[config.mk]
export PLATFORM = asap7
export DESIGN_NAME = vga_fb_display
export DESIGN_NICKNAME = d
export VERILOG_FILES = /design/src/rtl/vga_pkg.sv /design/src/rtl/vga_fb_addr_gen.sv /design/src/rtl/vga_fb_display.sv
export SDC_FILE = /design/constraint.sdc
export NUM_CORES = 1
export LEC_CHECK = 0
export BUFFER_PORTS_ARGS = -buffer_cell BUFx2_ASAP7_75t_R
export CORE_MARGIN = 0.5
export CORE_UTILIZATION = 57
export CORNER = TC
export CTS_BUF_LIST = BUFx4_ASAP7_75t_R BUFx8_ASAP7_75t_R BUFx16f_ASAP7_75t_R
export DETAILED_ROUTE_END_ITERATION = 16
export GPL_TIMING_DRIVEN = 1
export PLACE_DENSITY = 0.92
export SYNTH_ARGS = -nofsm -noshare
export SYNTH_HDL_FRONTEND = slang
export SYNTH_HIERARCHICAL = 1
export SYNTH_MINIMUM_KEEP_SIZE = 0
export SYNTH_SLANG_ARGS = --single-unit
[constraint.sdc]
# times in ps, capacitances in fF
create_clock -name clk -period 1525 [get_ports clk]
set_clock_uncertainty 10 [all_clocks]
set_input_delay 381.25 -clock clk [delete_from_list [all_inputs] [get_ports clk]]
set_output_delay 381.25 -clock clk [all_outputs]
set_load 1 [all_outputs]
[src/rtl/vga_pkg.sv]
// Shared VGA timing, colour and frame-buffer constants plus the RGB444 payload type.
package vga_pkg;

  localparam int unsigned c_h_visible  = 640;
  localparam int unsigned c_h_fporch   = 16;
  localparam int unsigned c_h_sync     = 96;
  localparam int unsigned c_h_bporch   = 48;
  localparam int unsigned c_v_visible  = 480;
  localparam int unsigned c_v_fporch   = 10;
  localparam int unsigned c_v_sync     = 2;
  localparam int unsigned c_v_bporch   = 33;

  localparam int unsigned c_nb_color   = 4;
  localparam int unsigned c_nb_rgb     = 3 * c_nb_color;
  localparam int unsigned c_nb_coord   = 10;
  localparam int unsigned c_img_w      = 160;
  localparam int unsigned c_img_h      = 120;
  localparam int unsigned c_up_log2    = 2;
  localparam int unsigned c_fb_nb_addr = 16;
  localparam logic        c_sync_active = 1'b0;

  typedef struct packed {
    logic [c_nb_color-1:0] red;
    logic [c_nb_color-1:0] green;
    logic [c_nb_color-1:0] blue;
  } rgb444_t;

  typedef enum logic {st_idle, st_pending} swap_state_t;

  // Frame-buffer words are packed {R,G,B}, matching the struct field order.
  function automatic rgb444_t to_rgb(input logic [c_nb_rgb-1:0] w);
    return rgb444_t'(w);
  endfunction

endpackage

[src/rtl/vga_fb_addr_gen.sv]
// Pipeline stage 1: scaled frame-buffer read address and image-area flag.
module vga_fb_addr_gen
  import vga_pkg::*;
#(
  parameter int unsigned c_img_cols     = c_img_w,
  parameter int unsigned c_img_rows     = c_img_h,
  parameter int unsigned c_scale_log2   = c_up_log2,
  parameter int unsigned c_nb_addr      = c_fb_nb_addr,
  parameter int unsigned c_pxl_visible  = c_h_visible,
  parameter int unsigned c_line_visible = c_v_visible
) (
  input  logic                  clk,
  input  logic                  rst,
  input  logic                  fb_sel,
  input  logic [c_nb_coord-1:0] col,
  input  logic [c_nb_coord-1:0] row,
  output logic [c_nb_addr-1:0]  fb_addr,
  output logic                  in_img
);

  localparam int unsigned c_frame_words = c_img_cols * c_img_rows;
  localparam int unsigned c_cols_scr    = c_img_cols << c_scale_log2;
  localparam int unsigned c_rows_scr    = c_img_rows << c_scale_log2;
  // Image area clipped to the visible screen in case the upscaled image overhangs it.
  localparam int unsigned c_cols_lim    = (c_cols_scr < c_pxl_visible)  ? c_cols_scr : c_pxl_visible;
  localparam int unsigned c_rows_lim    = (c_rows_scr < c_line_visible) ? c_rows_scr : c_line_visible;

  logic [31:0] addr_c;
  logic        in_img_c;

  always_comb begin
    addr_c   = (fb_sel ? c_frame_words : 32'd0)
             + 32'(row >> c_scale_log2) * c_img_cols
             + 32'(col >> c_scale_log2);
    in_img_c = (32'(col) < c_cols_lim) && (32'(row) < c_rows_lim);
  end

  always_ff @(posedge clk) begin
    if (!rst) begin
      fb_addr <= '0;
      in_img  <= 1'b0;
    end else begin
      fb_addr <= c_nb_addr'(addr_c);
      in_img  <= in_img_c;
    end
  end

endmodule

[src/rtl/vga_fb_display.sv]
// Frame-buffer to VGA pixel pipeline with upscaling, test bars and
// vertical-blank-synchronised double-buffer swap arbitration.
module vga_fb_display
  import vga_pkg::*;
#(
  parameter int unsigned         c_img_cols     = c_img_w,
  parameter int unsigned         c_img_rows     = c_img_h,
  parameter int unsigned         c_scale_log2   = c_up_log2,
  parameter int unsigned         c_nb_addr      = c_fb_nb_addr,
  parameter int unsigned         c_nb_pxl       = c_nb_rgb,
  parameter int unsigned         c_pxl_visible  = c_h_visible,
  parameter int unsigned         c_line_visible = c_v_visible,
  parameter logic [c_nb_pxl-1:0] c_border       = '0,
  parameter logic                c_synch_act    = c_sync_active
) (
  input  logic                  clk,
  input  logic                  rst,
  input  logic                  visible,
  input  logic                  new_pxl,
  input  logic                  hsync_in,
  input  logic                  vsync_in,
  input  logic [c_nb_coord-1:0] col,
  input  logic [c_nb_coord-1:0] row,
  input  logic                  test_mode,
  input  logic                  swap_req,
  output logic                  swap_ack,
  output logic                  fb_sel,
  output logic [c_nb_addr-1:0]  fb_addr,
  input  logic [c_nb_pxl-1:0]   fb_data,
  output logic [c_nb_color-1:0] vga_red,
  output logic [c_nb_color-1:0] vga_green,
  output logic [c_nb_color-1:0] vga_blue,
  output logic                  vga_hsync,
  output logic                  vga_vsync
);

  swap_state_t state;
  logic        s1_visible, s1_hsync, s1_vsync, s1_in_img;
  logic [2:0]  s1_bars;
  logic        s2_visible, s2_hsync, s2_vsync, s2_in_img;
  logic [2:0]  s2_bars;
  rgb444_t     pix_c;
  logic        swap_point_c;

  vga_fb_addr_gen #(
    .c_img_cols     (c_img_cols),
    .c_img_rows     (c_img_rows),
    .c_scale_log2   (c_scale_log2),
    .c_nb_addr      (c_nb_addr),
    .c_pxl_visible  (c_pxl_visible),
    .c_line_visible (c_line_visible)
  ) u_addr_gen (
    .clk     (clk),
    .rst     (rst),
    .fb_sel  (fb_sel),
    .col     (col),
    .row     (row),
    .fb_addr (fb_addr),
    .in_img  (s1_in_img)
  );

  // Flags and syncs ride alongside the address/RAM latency; syncs reset inactive.
  always_ff @(posedge clk) begin
    if (!rst) begin
      s1_visible <= 1'b0;
      s1_hsync   <= ~c_synch_act;
      s1_vsync   <= ~c_synch_act;
      s1_bars    <= '0;
      s2_visible <= 1'b0;
      s2_hsync   <= ~c_synch_act;
      s2_vsync   <= ~c_synch_act;
      s2_in_img  <= 1'b0;
      s2_bars    <= '0;
    end else begin
      s1_visible <= visible;
      s1_hsync   <= hsync_in;
      s1_vsync   <= vsync_in;
      s1_bars    <= col[8:6];
      s2_visible <= s1_visible;
      s2_hsync   <= s1_hsync;
      s2_vsync   <= s1_vsync;
      s2_in_img  <= s1_in_img;
      s2_bars    <= s1_bars;
    end
  end

  always_comb begin
    pix_c = '0;
    if (s2_visible) begin
      if (test_mode) begin
        pix_c.red   = {c_nb_color{s2_bars[2]}};
        pix_c.green = {c_nb_color{s2_bars[1]}};
        pix_c.blue  = {c_nb_color{s2_bars[0]}};
      end else if (!s2_in_img) begin
        pix_c = to_rgb(c_border);
      end else begin
        pix_c = to_rgb(fb_data);
      end
    end
  end

  always_ff @(posedge clk) begin
    if (!rst) begin
      vga_red   <= '0;
      vga_green <= '0;
      vga_blue  <= '0;
      vga_hsync <= ~c_synch_act;
      vga_vsync <= ~c_synch_act;
    end else begin
      vga_red   <= pix_c.red;
      vga_green <= pix_c.green;
      vga_blue  <= pix_c.blue;
      vga_hsync <= s2_hsync;
      vga_vsync <= s2_vsync;
    end
  end

  // First pixel strobe of the first blanking line: safe moment to flip buffers.
  assign swap_point_c = new_pxl && (row == c_nb_coord'(c_line_visible)) && (col == '0);

  always_ff @(posedge clk) begin
    if (!rst) begin
      state    <= st_idle;
      fb_sel   <= 1'b0;
      swap_ack <= 1'b0;
    end else begin
      swap_ack <= 1'b0;
      if (swap_point_c && (state == st_pending || swap_req)) begin
        fb_sel   <= ~fb_sel;
        swap_ack <= 1'b1;
        state    <= st_idle;
      end else if (swap_req) begin
        state    <= st_pending;
      end
    end
  end

endmodule

==> results of run 1 <==
cell type report:
cell class                 instances  area [um2]  area share, %
multi-input combinational        150        16.4           40.1
clock buffer                       6       0.831           2.03
clock inverter                     2       0.642           1.57
inverter                          58        2.54           6.20
timing repair buffer              71        5.18           12.7
tap                               56        1.63           3.99
sequential                        47        13.7           33.5
metal layers:
metal / share of wire, % / up-vias / routed length (um)
M3: 48 / 119 / 229
M1: - / 940 / -
M2: 38 / 1057 / 182
M6: 0 / 0 / 0
M7: 0 / - / 0
M4: 8.5 / 33 / 40
M5: 4.0 / 0 / 19
worst min-delay path by stage:
| stage | from | end | slack [ps] |
|---|---|---|---|
| 2_1_floorplan | s1_hsync | s2_hsync | 36 |
| 3_3_place_gp | s1_hsync | s2_hsync | 36 |
| 3_5_place_dp | s1_vsync | s2_vsync | 36 |
| 4_1_cts | s2_vsync | vga_vsync | 35 |
| 5_1_grt | s1_vsync | s2_vsync | 36 |
| 6_report | s2_vsync | vga_vsync | 34 |
power breakdown:
| part | internal [mW] | total (mW) | switching (mW) |
|---|---|---|---|
| sequential | 0.0386 | 0.0391 | 0.000564 |
| clock | 0.0114 | 0.0242 | 0.0128 |
| combinational | 0.00969 | 0.0179 | 0.00816 |
registers in the layout, indices dropped and copies added (netlist names), 3 cells and up:
signal / count
vga_green: 4
vga_blue: 4
s1_bars: 3
vga_red: 4
s2_bars: 3
u_addr_gen/fb_addr: 16
stage by stage:
step                      total power [mW]  util [%]  setup WS, ps  hold slack, ps
final                               0.0812      71.1           749            34.1
after global routing                0.0834      71.1           734            36.3
after CTS                           0.0818      71.1           751            34.8
after detailed placement            0.0586      68.5           685            36.0
after global placement              0.0584      68.5           699            36.0
after floorplan                     0.0542         -           726            35.7
layout by cell type (no fill, tap or decap), types with 2 or more instances in the layout:
cell type / instances
OAI21x1: 2
INVx1: 58
AOI211x1: 2
AO21x2: 2
BUFx4: 5
XOR2x2: 5
NAND2x1: 9
AO21x1: 18
BUFx2: 71
OR3x1: 4
OR4x1: 5
DFFHQNx1: 47
NAND3x1: 3
FAx1: 6
AND5x1: 2
OA21x2: 8
OA211x2: 4
AND3x1: 4
NOR2x1: 7
MAJx2: 2
AND2x2: 44
AND4x1: 4
XNOR2x2: 10
CKINVDCx5p33: 2
cell families (layout without fill, tap and decap cells):
| kind of cell | count (synthesis) | in the layout | share of synthesized area, % |
|---|---|---|---|
| AND/OR/NAND/NOR | 88 | 88 | 25.1 |
| buffers and inverters | 68 | 137 | 10.3 |
| XOR/XNOR | 16 | 16 | 7.70 |
| adder cells (fa/ha/maj) | 8 | 8 | 4.43 |
| AO/OA/AOI/OAI | 38 | 38 | 11.6 |
| flip-flops | 47 | 47 | 40.9 |
worst reg2reg max path: stages (launching register included):
cell and delay [ps]:
DFFHQNx1 59, INVx1 33, INVx1 39, OA21x2 30, OA21x2 25, NOR2x1 14
FAx1 28, INVx1 22, NAND2x1 11, OR3x1 39, AO21x2 31, FAx1 37
AND2x2 27
==> key figures, run 1 <==
CTS
  • Skew-Pair Late Insertion Delay: around 60 ps
  • Maximum clock insertion buffer count: 2
  • Clock tree sinks: 47
  • CTS tree: done
  • Setup Fix Bufs, Post-CTS: 0
  • CTS Buf Count: 5
  • CTS H-tree depth: 2
  • Hold_buf cts: 0
  • Worst-path clk slew: approximately 29 ps
  • Root buf cell: BUFx4
  • Post_cts resized: 0

Global routing
  • Routing usage on M4: 3.14%
  • GR peak layer: M2
  • GRT Residual Overflow: 0
  • GR M2 Demand/Resource: 18.0%
  • Largest net degree at the start of global routing: 35
  • Vias in the first global route: 2119
  • First-pass GRT wire length: approximately 830 um
  • GRT Overall Usage: 8.29%
  • Routing usage on M3: 16.1%

Critical path
  • Family with the most delay on the worst path: adder cells
  • CP endpoint: u_addr_gen/fb_addr[14]
  • Critical Path Start: row[5]
  • CP max stage cell: FAx1
  • CP most frequent cell: FAx1
  • Critical path data required time: 1560 ps
  • Critical R2R Capture: u_addr_gen/fb_addr[14]
  • R2R cell count: 12
  • Worst-path cell chain: BUFx2 > XOR2x2 > AND2x2 > FAx1 > INVx1 > FAx1 > NOR2x1 > FAx1 > INVx1 > NAND2x1 > OR3x1 > AO21x2 > FAx1 > AND2x2
  • RR Startpoint: fb_sel
  • CP arrival: 811 ps
  • Worst-path maximum fanout: 12
  • Reg-to-reg slack, setup: 1106 ps
  • CP max stage delay: 73 ps
  • Setup CP Type: in2reg
  • Cell count along the critical path: 14
  • Crit start category: input port
  • WP buf/inv: 3
  • Element type at the critical path end: flop

Timing
  • Final min period: between 700 and 800 ps
  • Final Max Slew Viols: 0
  • RSZ-0062 raised after global routing: no
  • Final setup violation count: 0
  • Slew HR: between 60 and 70%
  • Final Hold Viols: 0
  • Fmax: 1290 MHz
  • Worst slew pin tran: between 100 and 150 ps
  • Setup TNS: 0 ps
  • Final Cycle Share: 50.9%

Status
  • Status: completed

Final layout
  • Synth-to-layout area growth: 22.0%
  • Filler Cells Inserted: ~300
  • Fraction of layout cells with a size suffix above 1: 47.9%
  • Antenna Cells: 0
  • Finished Layout Cells: between 300 and 400
  • Fin nets: 379
  • Final Cell Area: approximately 41 um2

Floorplanning
  • Die width: between 8 and 9 um
  • Die Footprint: 75.2 um2
  • Initial Util: 58.3%
  • Core Region: 57.6 um2
  • # IOs: 72
  • Row count: 28
  • Die Span Y: 8.67 um

Pwr
  • Leakage power: 34.9 nW
  • Pwr dens: between 1500 and 2000 nW/um2
  • Worst VDD drop: 0.721 mV

Placed design
  • Cells after DPL: 382
  • Final RePlAce weighted congestion: 0.536
  • Input/output buffers: 71
  • Detailed Place HPWL: 396 um
  • Placed cell area: 39.4 um2

Yosys
  • Dominant cell type by area after synthesis: DFFHQNx1
  • Seq/Total Area, Yosys: about two fifths
  • Syn_area_per_cell: between 0.1 and 0.15 um2
  • Main synth FF type: DFFHQNx1
  • Synth Register Bits: 47
  • Yosys cell types: 33
  • Mapped Cells: between 200 and 300
  • Commonest cells post-synth: INVx1 (58), DFFHQNx1 (47), AND2x2 (44)
  • Synthesized area: about 34 um2
  • Yosys top cell area share: about two fifths
  • Synth warnings: 33
  • Asr flop ratio synth: 0%
  • Area contributors post-synth: DFFHQNx1 (41%), AND2x2 (11%), INVx1 (7.6%), XNOR2x2 (4.8%), AO21x1 (4.7%)
  • Most frequent cell after synthesis: INVx1
  • Mapped Nets: around 310

Detailed routing
  • Post-DRT Antenna Nets: 0
  • DRC: 0
  • Vias/cell: 5.51
  • Final WL: 473 um
  • WL per Instance: about 1.2 um
  • First-pass iteration count of the detailed router: 2
  • First DRT Iteration DRCs: 25
  • Vias: 2149

Flow run
  • Max-Cap Viols: 0

Hold path
  • Worst hold path class: reg2reg
  • WHS Path Cells: 1
(Power assumes the default switching activity.)
==> run 2: changes to the inputs <==
Settings changed: CORE_UTILIZATION 57 to 48, PLACE_DENSITY 0.92 to 0.84.
Clock period 1525 ps to 700 ps, I/O delays scaled along.
==> run 2 against run 1 <==
Against the previous run: via count fell by 2.3%; critical endpoint unchanged; global-route usage fell by 1.4 points; highest routed layer unchanged; count of clock-buffer cells in the layout rose by 1.
==> key figures, run 2 (synthesized netlist as in run 1, its figures left out) <==
Status
  • Status: completed (unchanged)

CTS
  • Root buf cell: BUFx4 (unchanged)
  • Post_cts resized: 0 (unchanged)
  • CTS tree: done (unchanged)
  • Hold_buf cts: 0 (unchanged)
  • CTS Buf Count: 5 (unchanged)
  • Setup Fix Bufs, Post-CTS: 0 (unchanged)
  • Clock tree sinks: 47 (unchanged)
  • Skew-Pair Late Insertion Delay: 58 ps (was 59 ps)
  • CTS H-tree depth: 2 (unchanged)
  • Worst-path clk slew: 27 ps (was 29 ps)
  • Maximum clock insertion buffer count: 2 (unchanged)

Critical path
  • WP buf/inv: 3 (unchanged)
  • Family with the most delay on the worst path: adder cells (unchanged)
  • Critical R2R Capture: u_addr_gen/fb_addr[14] (unchanged)
  • Critical path data required time: 734 ps (was 1560 ps)
  • CP most frequent cell: FAx1 (unchanged)
  • Element type at the critical path end: flop (unchanged)
  • R2R cell count: 12 (unchanged)
  • CP max stage cell: FAx1 (unchanged)
  • CP arrival: 603 ps (was 811 ps)
  • Setup CP Type: in2reg (unchanged)
  • RR Startpoint: fb_sel (unchanged)
  • Cell count along the critical path: 14 (unchanged)
  • CP max stage delay: 75 ps (was 73 ps)
  • Worst-path cell chain: BUFx2 > XOR2x2 > AND2x2 > FAx1 > INVx1 > FAx1 > NOR2x1 > FAx1 > INVx1 > NAND2x1 > OR3x1 > AO21x2 > FAx1 > AND2x2 (unchanged)
  • Worst-path maximum fanout: 12 (unchanged)
  • Reg-to-reg slack, setup: 287 ps (was 1106 ps)
  • Crit start category: input port (unchanged)

Global routing
  • GRT Overall Usage: 6.91% (was 8.29%)
  • Vias in the first global route: 2001 (was 2119)
  • First-pass GRT wire length: 784 um (was 825 um)
  • GRT Residual Overflow: 0 (unchanged)
  • Largest net degree at the start of global routing: 35 (unchanged)

Floorplanning
  • Row count: 30 (was 28)
  • Initial Util: 49.8% (was 58.3%)
  • Die width: 9.36 um (was 8.67 um)
  • # IOs: 72 (unchanged)
  • Die Span Y: 9.36 um (was 8.67 um)
  • Core Region: 67.4 um2 (was 57.6 um2)
  • Die Footprint: 87.6 um2 (was 75.2 um2)

Placed design
  • Detailed Place HPWL: 393 um (was 396 um)
  • Input/output buffers: 71 (unchanged)
  • Placed cell area: 39.6 um2 (was 39.4 um2)
  • Post-Place Worst Slack: 66.1 ps (was 685 ps)
  • Final RePlAce weighted congestion: 0.537 (was 0.536)
  • Cells after DPL: 386 (was 382)

Detailed routing
  • Vias: 2099 (was 2149)
  • First DRT Iteration DRCs: 34 (was 25)
  • WL per Instance: 1.19 um (was 1.21 um)
  • M4 wire len: 52 um (was 40 um)
  • DRC: 0 (unchanged)
  • M2 wire length: 181 um (was 182 um)
  • Vias/cell: 5.33 (was 5.51)
  • Final WL: 469 um (was 473 um)
  • Post-DRT Antenna Nets: 0 (unchanged)
  • First-pass iteration count of the detailed router: 2 (unchanged)
  • Wire length on M3: 220 um (was 229 um)

Timing
  • Setup TNS: 0 ps (unchanged)
  • Setup slack after layout: 131 ps (was 749 ps)
  • Final Cycle Share: 81.3%
  • Worst slew pin tran: 121 ps (was 123 ps)
  • Hold_ws: 33.9 ps (was 34.1 ps)
  • Fmax: 1760 MHz
  • Final setup violation count: 0 (unchanged)
  • RSZ-0062 raised after global routing: no (unchanged)
  • Slew HR: 62.3% (was 61.5%)
  • Final min period: 569 ps
  • Final Hold Viols: 0 (unchanged)
  • Final Max Slew Viols: 0 (unchanged)

Final layout
  • Most flop-heavy register: u_addr_gen/fb_addr (unchanged)
  • Fraction of layout cells with a size suffix above 1: 47.9% (unchanged)
  • Antenna Cells: 0 (unchanged)
  • Final Util: 60.3% (was 71.1%)
  • Max reg flops: 16 (unchanged)
  • Finished Layout Cells: 394 (was 390)
  • Most frequent cells in the layout: BUFx2 (71), INVx1 (58), DFFHQNx1 (47) (unchanged)
  • Most common cell after layout, fill and taps aside: BUFx2 (unchanged)
  • Synth-to-layout area growth: 21.1% (was 22.0%)
  • Fin nets: 379 (unchanged)
  • Final Cell Area: 40.6 um2 (was 40.9 um2)

Pwr
  • Pwr dens: 4340 nW/um2 (was 1980 nW/um2)
  • Leakage power: 34.9 nW (about the same)
  • Worst VDD drop: 1.18 mV (was 0.721 mV)
  • Power Total: 0.176 mW (was 0.0812 mW)

Hold path
  • Min-Delay Endpoint: s2_vsync (was vga_vsync)
  • Worst hold path class: reg2reg (unchanged)
  • WHS Path Cells: 1 (unchanged)
  • Hold_sp: s1_vsync (was s2_vsync)

Flow run
  • Max-Cap Viols: 0 (unchanged)
==> run 2: per-layer routing <==
metal	global-route usage, %	share of wire, %
M3	13.4	47
M5	2.15	3.2
M2	14.9	39
M7	0	0
M6	0	0
M4	3.29	11
==> run 2: power by group <==
group	leakage [nW]	internal (mW)	switching, mW
Clock	1.38	0.0262	0.0258
Sequential	10.5	0.0841	0.00126
Combinational	23.0	0.0211	0.0177
Total	34.9	0.131	0.0448
==> run 2: worst reg2reg max path, stage by stage, from the launching register on <==
cell and delay [ps]:
DFFHQNx1 58, INVx1 33, INVx1 39, OA21x2 31, OA21x2 25, NOR2x1 14, FAx1 27, INVx1 22
NAND2x1 11, OR3x1 38, AO21x2 32, FAx1 35, AND2x2 27
==> run 2: final cells by class <==
type                    count  area, um2
fillers                   347       26.8
clock buffers               7      0.933
clock inverters             1      0.117
well taps                  60       1.75
inverters                  58       2.54
multi-input cells         150       16.4
repair buffers             71       5.18
flip-flops and latches     47       13.7
==> run 2: how the worst max path moves through the flow <==
| stage | endpoint | slack [ps] | start |
|---|---|---|---|
| floorplan | u_addr_gen/fb_addr[14] | 107 | row[5] |
| detailed placement | u_addr_gen/fb_addr[14] | 66 | row[5] |
| finish | u_addr_gen/fb_addr[14] | 131 | row[5] |
| CTS | u_addr_gen/fb_addr[14] | 131 | row[5] |
| global route | u_addr_gen/fb_addr[14] | 116 | row[5] |
| global placement | u_addr_gen/fb_addr[14] | 80 | row[5] |
==> run 3: changes to the inputs <==
Clock period 700 ps to 465 ps, I/O delays scaled along.
==> run 3 against run 2 <==
Against the previous run: cell count increased by 7.6%; register-to-register slack got worse by 190 ps; largest cell class unchanged; critical path depth is 1 lower; critical path type unchanged; worst setup slack worse by 120 ps; non-clock buffer count up 30; critical endpoint unchanged.
==> key figures, run 3 (synthesized netlist as in run 1, its figures left out) <==
Floorplanning
  • Die Span Y: 9.36 um (unchanged)
  • # IOs: 72 (unchanged)
  • Die Footprint: 87.6 um2 (unchanged)
  • Core Region: 67.4 um2 (unchanged)
  • Initial Util: 49.8% (unchanged)
  • Row count: 30 (unchanged)
  • Die width: 9.36 um (unchanged)

Final layout
  • Max reg flops: 16 (unchanged)
  • Area of the multi-input gates: 16.6 um2 (was 16.4 um2)
  • Fin nets: 409 (was 379)
  • Most frequent cells in the layout: BUFx2 (69), INVx1 (58), DFFHQNx1 (47) (was BUFx2 (71), INVx1 (58), DFFHQNx1 (47))
  • Filler Cells Inserted: 358 (was 347)
  • Most common cell after layout, fill and taps aside: BUFx2 (unchanged)
  • Fraction of layout cells with a size suffix above 1: 52.5% (was 47.9%)
  • Most flop-heavy register: u_addr_gen/fb_addr (unchanged)
  • Finished Layout Cells: 424 (was 394)
  • Synth-to-layout area growth: 30.0% (was 21.1%)
  • Antenna Cells: 0 (unchanged)
  • Seq. cell area: 13.7 um2 (unchanged)
  • Final Util: 64.7% (was 60.3%)

Timing
  • Setup TNS: 0 ps (unchanged)
  • Fmax: 2220 MHz
  • Final Max Slew Viols: 0 (unchanged)
  • Final Cycle Share: a little over nine tenths
  • Final min period: 450 ps
  • Final Hold Viols: 0 (unchanged)
  • Hold_ws: 34.0 ps (was 33.9 ps)
  • RSZ-0062 raised after global routing: no (unchanged)
  • Final setup violation count: 0 (unchanged)
  • Worst slew pin tran: 128 ps (was 121 ps)
  • Slew HR: 60.1% (was 62.3%)

Detailed routing
  • First DRT Iteration DRCs: 44 (was 34)
  • Final WL: 483 um (was 469 um)
  • Vias/cell: 5.25 (was 5.33)
  • Post-DRT Antenna Nets: 0 (unchanged)
  • WL per Instance: 1.14 um (was 1.19 um)
  • Vias: 2227 (was 2099)
  • DRC: 0 (unchanged)
  • First-pass iteration count of the detailed router: 3 (was 2)

CTS
  • Skew-Pair Late Insertion Delay: 57 ps (was 58 ps)
  • CTS tree: done (unchanged)
  • Clock tree sinks: 47 (unchanged)
  • CTS Buf Count: 5 (unchanged)
  • Hold_buf cts: 0 (unchanged)
  • Maximum clock insertion buffer count: 2 (unchanged)
  • Root buf cell: BUFx4 (unchanged)
  • Worst-path clk slew: 28 ps (was 27 ps)
  • CTS H-tree depth: 2 (unchanged)

Pwr
  • Worst VDD drop: 2.21 mV (was 1.18 mV)
  • Pwr dens: 6330 nW/um2 (was 4340 nW/um2)
  • Leakage power: 39.1 nW (was 34.9 nW)
  • Power Total: 0.276 mW (was 0.176 mW)

Placed design
  • Detailed Place HPWL: 413 um (was 393 um)
  • Cells after DPL: 415 (was 386)
  • Input/output buffers: 71 (unchanged)
  • Final RePlAce weighted congestion: 0.529 (was 0.537)

Critical path
  • Family with the most delay on the worst path: compound AO/OA/AOI/OAI gates (was adder cells)
  • WP buf/inv: 3 (unchanged)
  • R2R cell count: 12 (unchanged)
  • Setup CP Type: in2reg (unchanged)
  • Element type at the critical path end: flop (unchanged)
  • Worst-path maximum fanout: 4 (was 12)
  • Critical path data required time: 499 ps (was 734 ps)
  • CP max stage delay: 40 ps (was 75 ps)
  • CP max stage cell: OR4x1 (was FAx1)
  • Crit start category: input port (unchanged)
  • CP arrival: 484 ps (was 603 ps)
  • CP most frequent cell: FAx1 (unchanged)
  • Cell count along the critical path: 13 (was 14)
  • Worst-path cell chain: BUFx6f > XOR2x2 > AND2x4 > FAx1 > INVx1 > FAx1 > INVx1 > OR4x1 > OA211x2 > OA211x2 > AO21x2 > FAx1 > AND2x2 (was BUFx2 > XOR2x2 > AND2x2 > FAx1 > INVx1 > FAx1 > NOR2x1 > FAx1 > INVx1 > NAND2x1 > OR3x1 > AO21x2 > FAx1 > AND2x2)

Global routing
  • GRT Residual Overflow: 0 (unchanged)
  • Vias in the first global route: 2141 (was 2001)
  • First-pass GRT wire length: 834 um (was 784 um)
  • Routing usage on M4: 2.63% (was 3.29%)
  • Routing usage on M3: 14.4% (was 13.4%)
  • Largest net degree at the start of global routing: 35 (unchanged)
  • GR M2 Demand/Resource: 15.5% (was 14.9%)
  • GRT Overall Usage: 7.19% (was 6.91%)
  • GR peak layer: M2 (unchanged)

Hold path
  • Worst hold path class: reg2reg (unchanged)
  • WHS Path Cells: 1 (unchanged)

Flow run
  • Max-Cap Viols: 0 (unchanged)

Status
  • Status: completed (unchanged)
[run 3: report_power, final]
| group | internal, mW | leakage (nW) | switching (mW) |
|---|---|---|---|
| Sequential | 0.127 | 10.5 | 0.00189 |
| Clock | 0.0394 | 1.38 | 0.0392 |
| Combinational | 0.0398 | 27.2 | 0.0288 |
[run 3: worst paths after layout]
path                 start                endpoint  slack (ps)
hold reg to reg   s1_vsync                s2_vsync          34
setup reg to reg    fb_sel  u_addr_gen/fb_addr[14]         102
hold / removal    s1_vsync                s2_vsync          34
setup / recovery    row[3]  u_addr_gen/fb_addr[14]          15
[run 3: cell type report]
type	count	area share, %
multi-input combinational	150	38.0
inverter	58	5.82
clock inverter	1	0.268
tap	60	4.01
clock buffer	7	2.14
sequential	47	31.4
timing repair buffer	101	18.3
[run 3: per-stage QoR]
step,worst slack (ps),instance area [um2]
6_report,15.3,43.6
5_1_grt,0.996,43.6
4_1_cts,2.91,43.3
3_5_place_dp,-73.9,42.2
3_3_place_gp,-58.6,42.2
2_1_floorplan,-64.7,33.8
[run 3: layer usage]
metal	share of wire (%)	routed length [um]
M2	39	190
M3	47	228
M4	8.9	43
M5	4.1	20
M6	0	0
M7	0	0
[run 3: worst reg2reg max path: cells and delay by family, from the launching register on]
family                     cells  stage delay [ps]
buffers and inverters          3               61
AOI/OAI and AO/OA              3               84
and+or+nand+nor                4               79
adders and majority gates      2               58
DFF                            1               58
[run 3: what timing repair did]
action / 4_1_cts / 5_1_grt
gates resized for setup: 0 / 9
setup buffers: 1 / 0
endpoints found under the setup margin: 2 / 2
pin swaps: 1 / 9
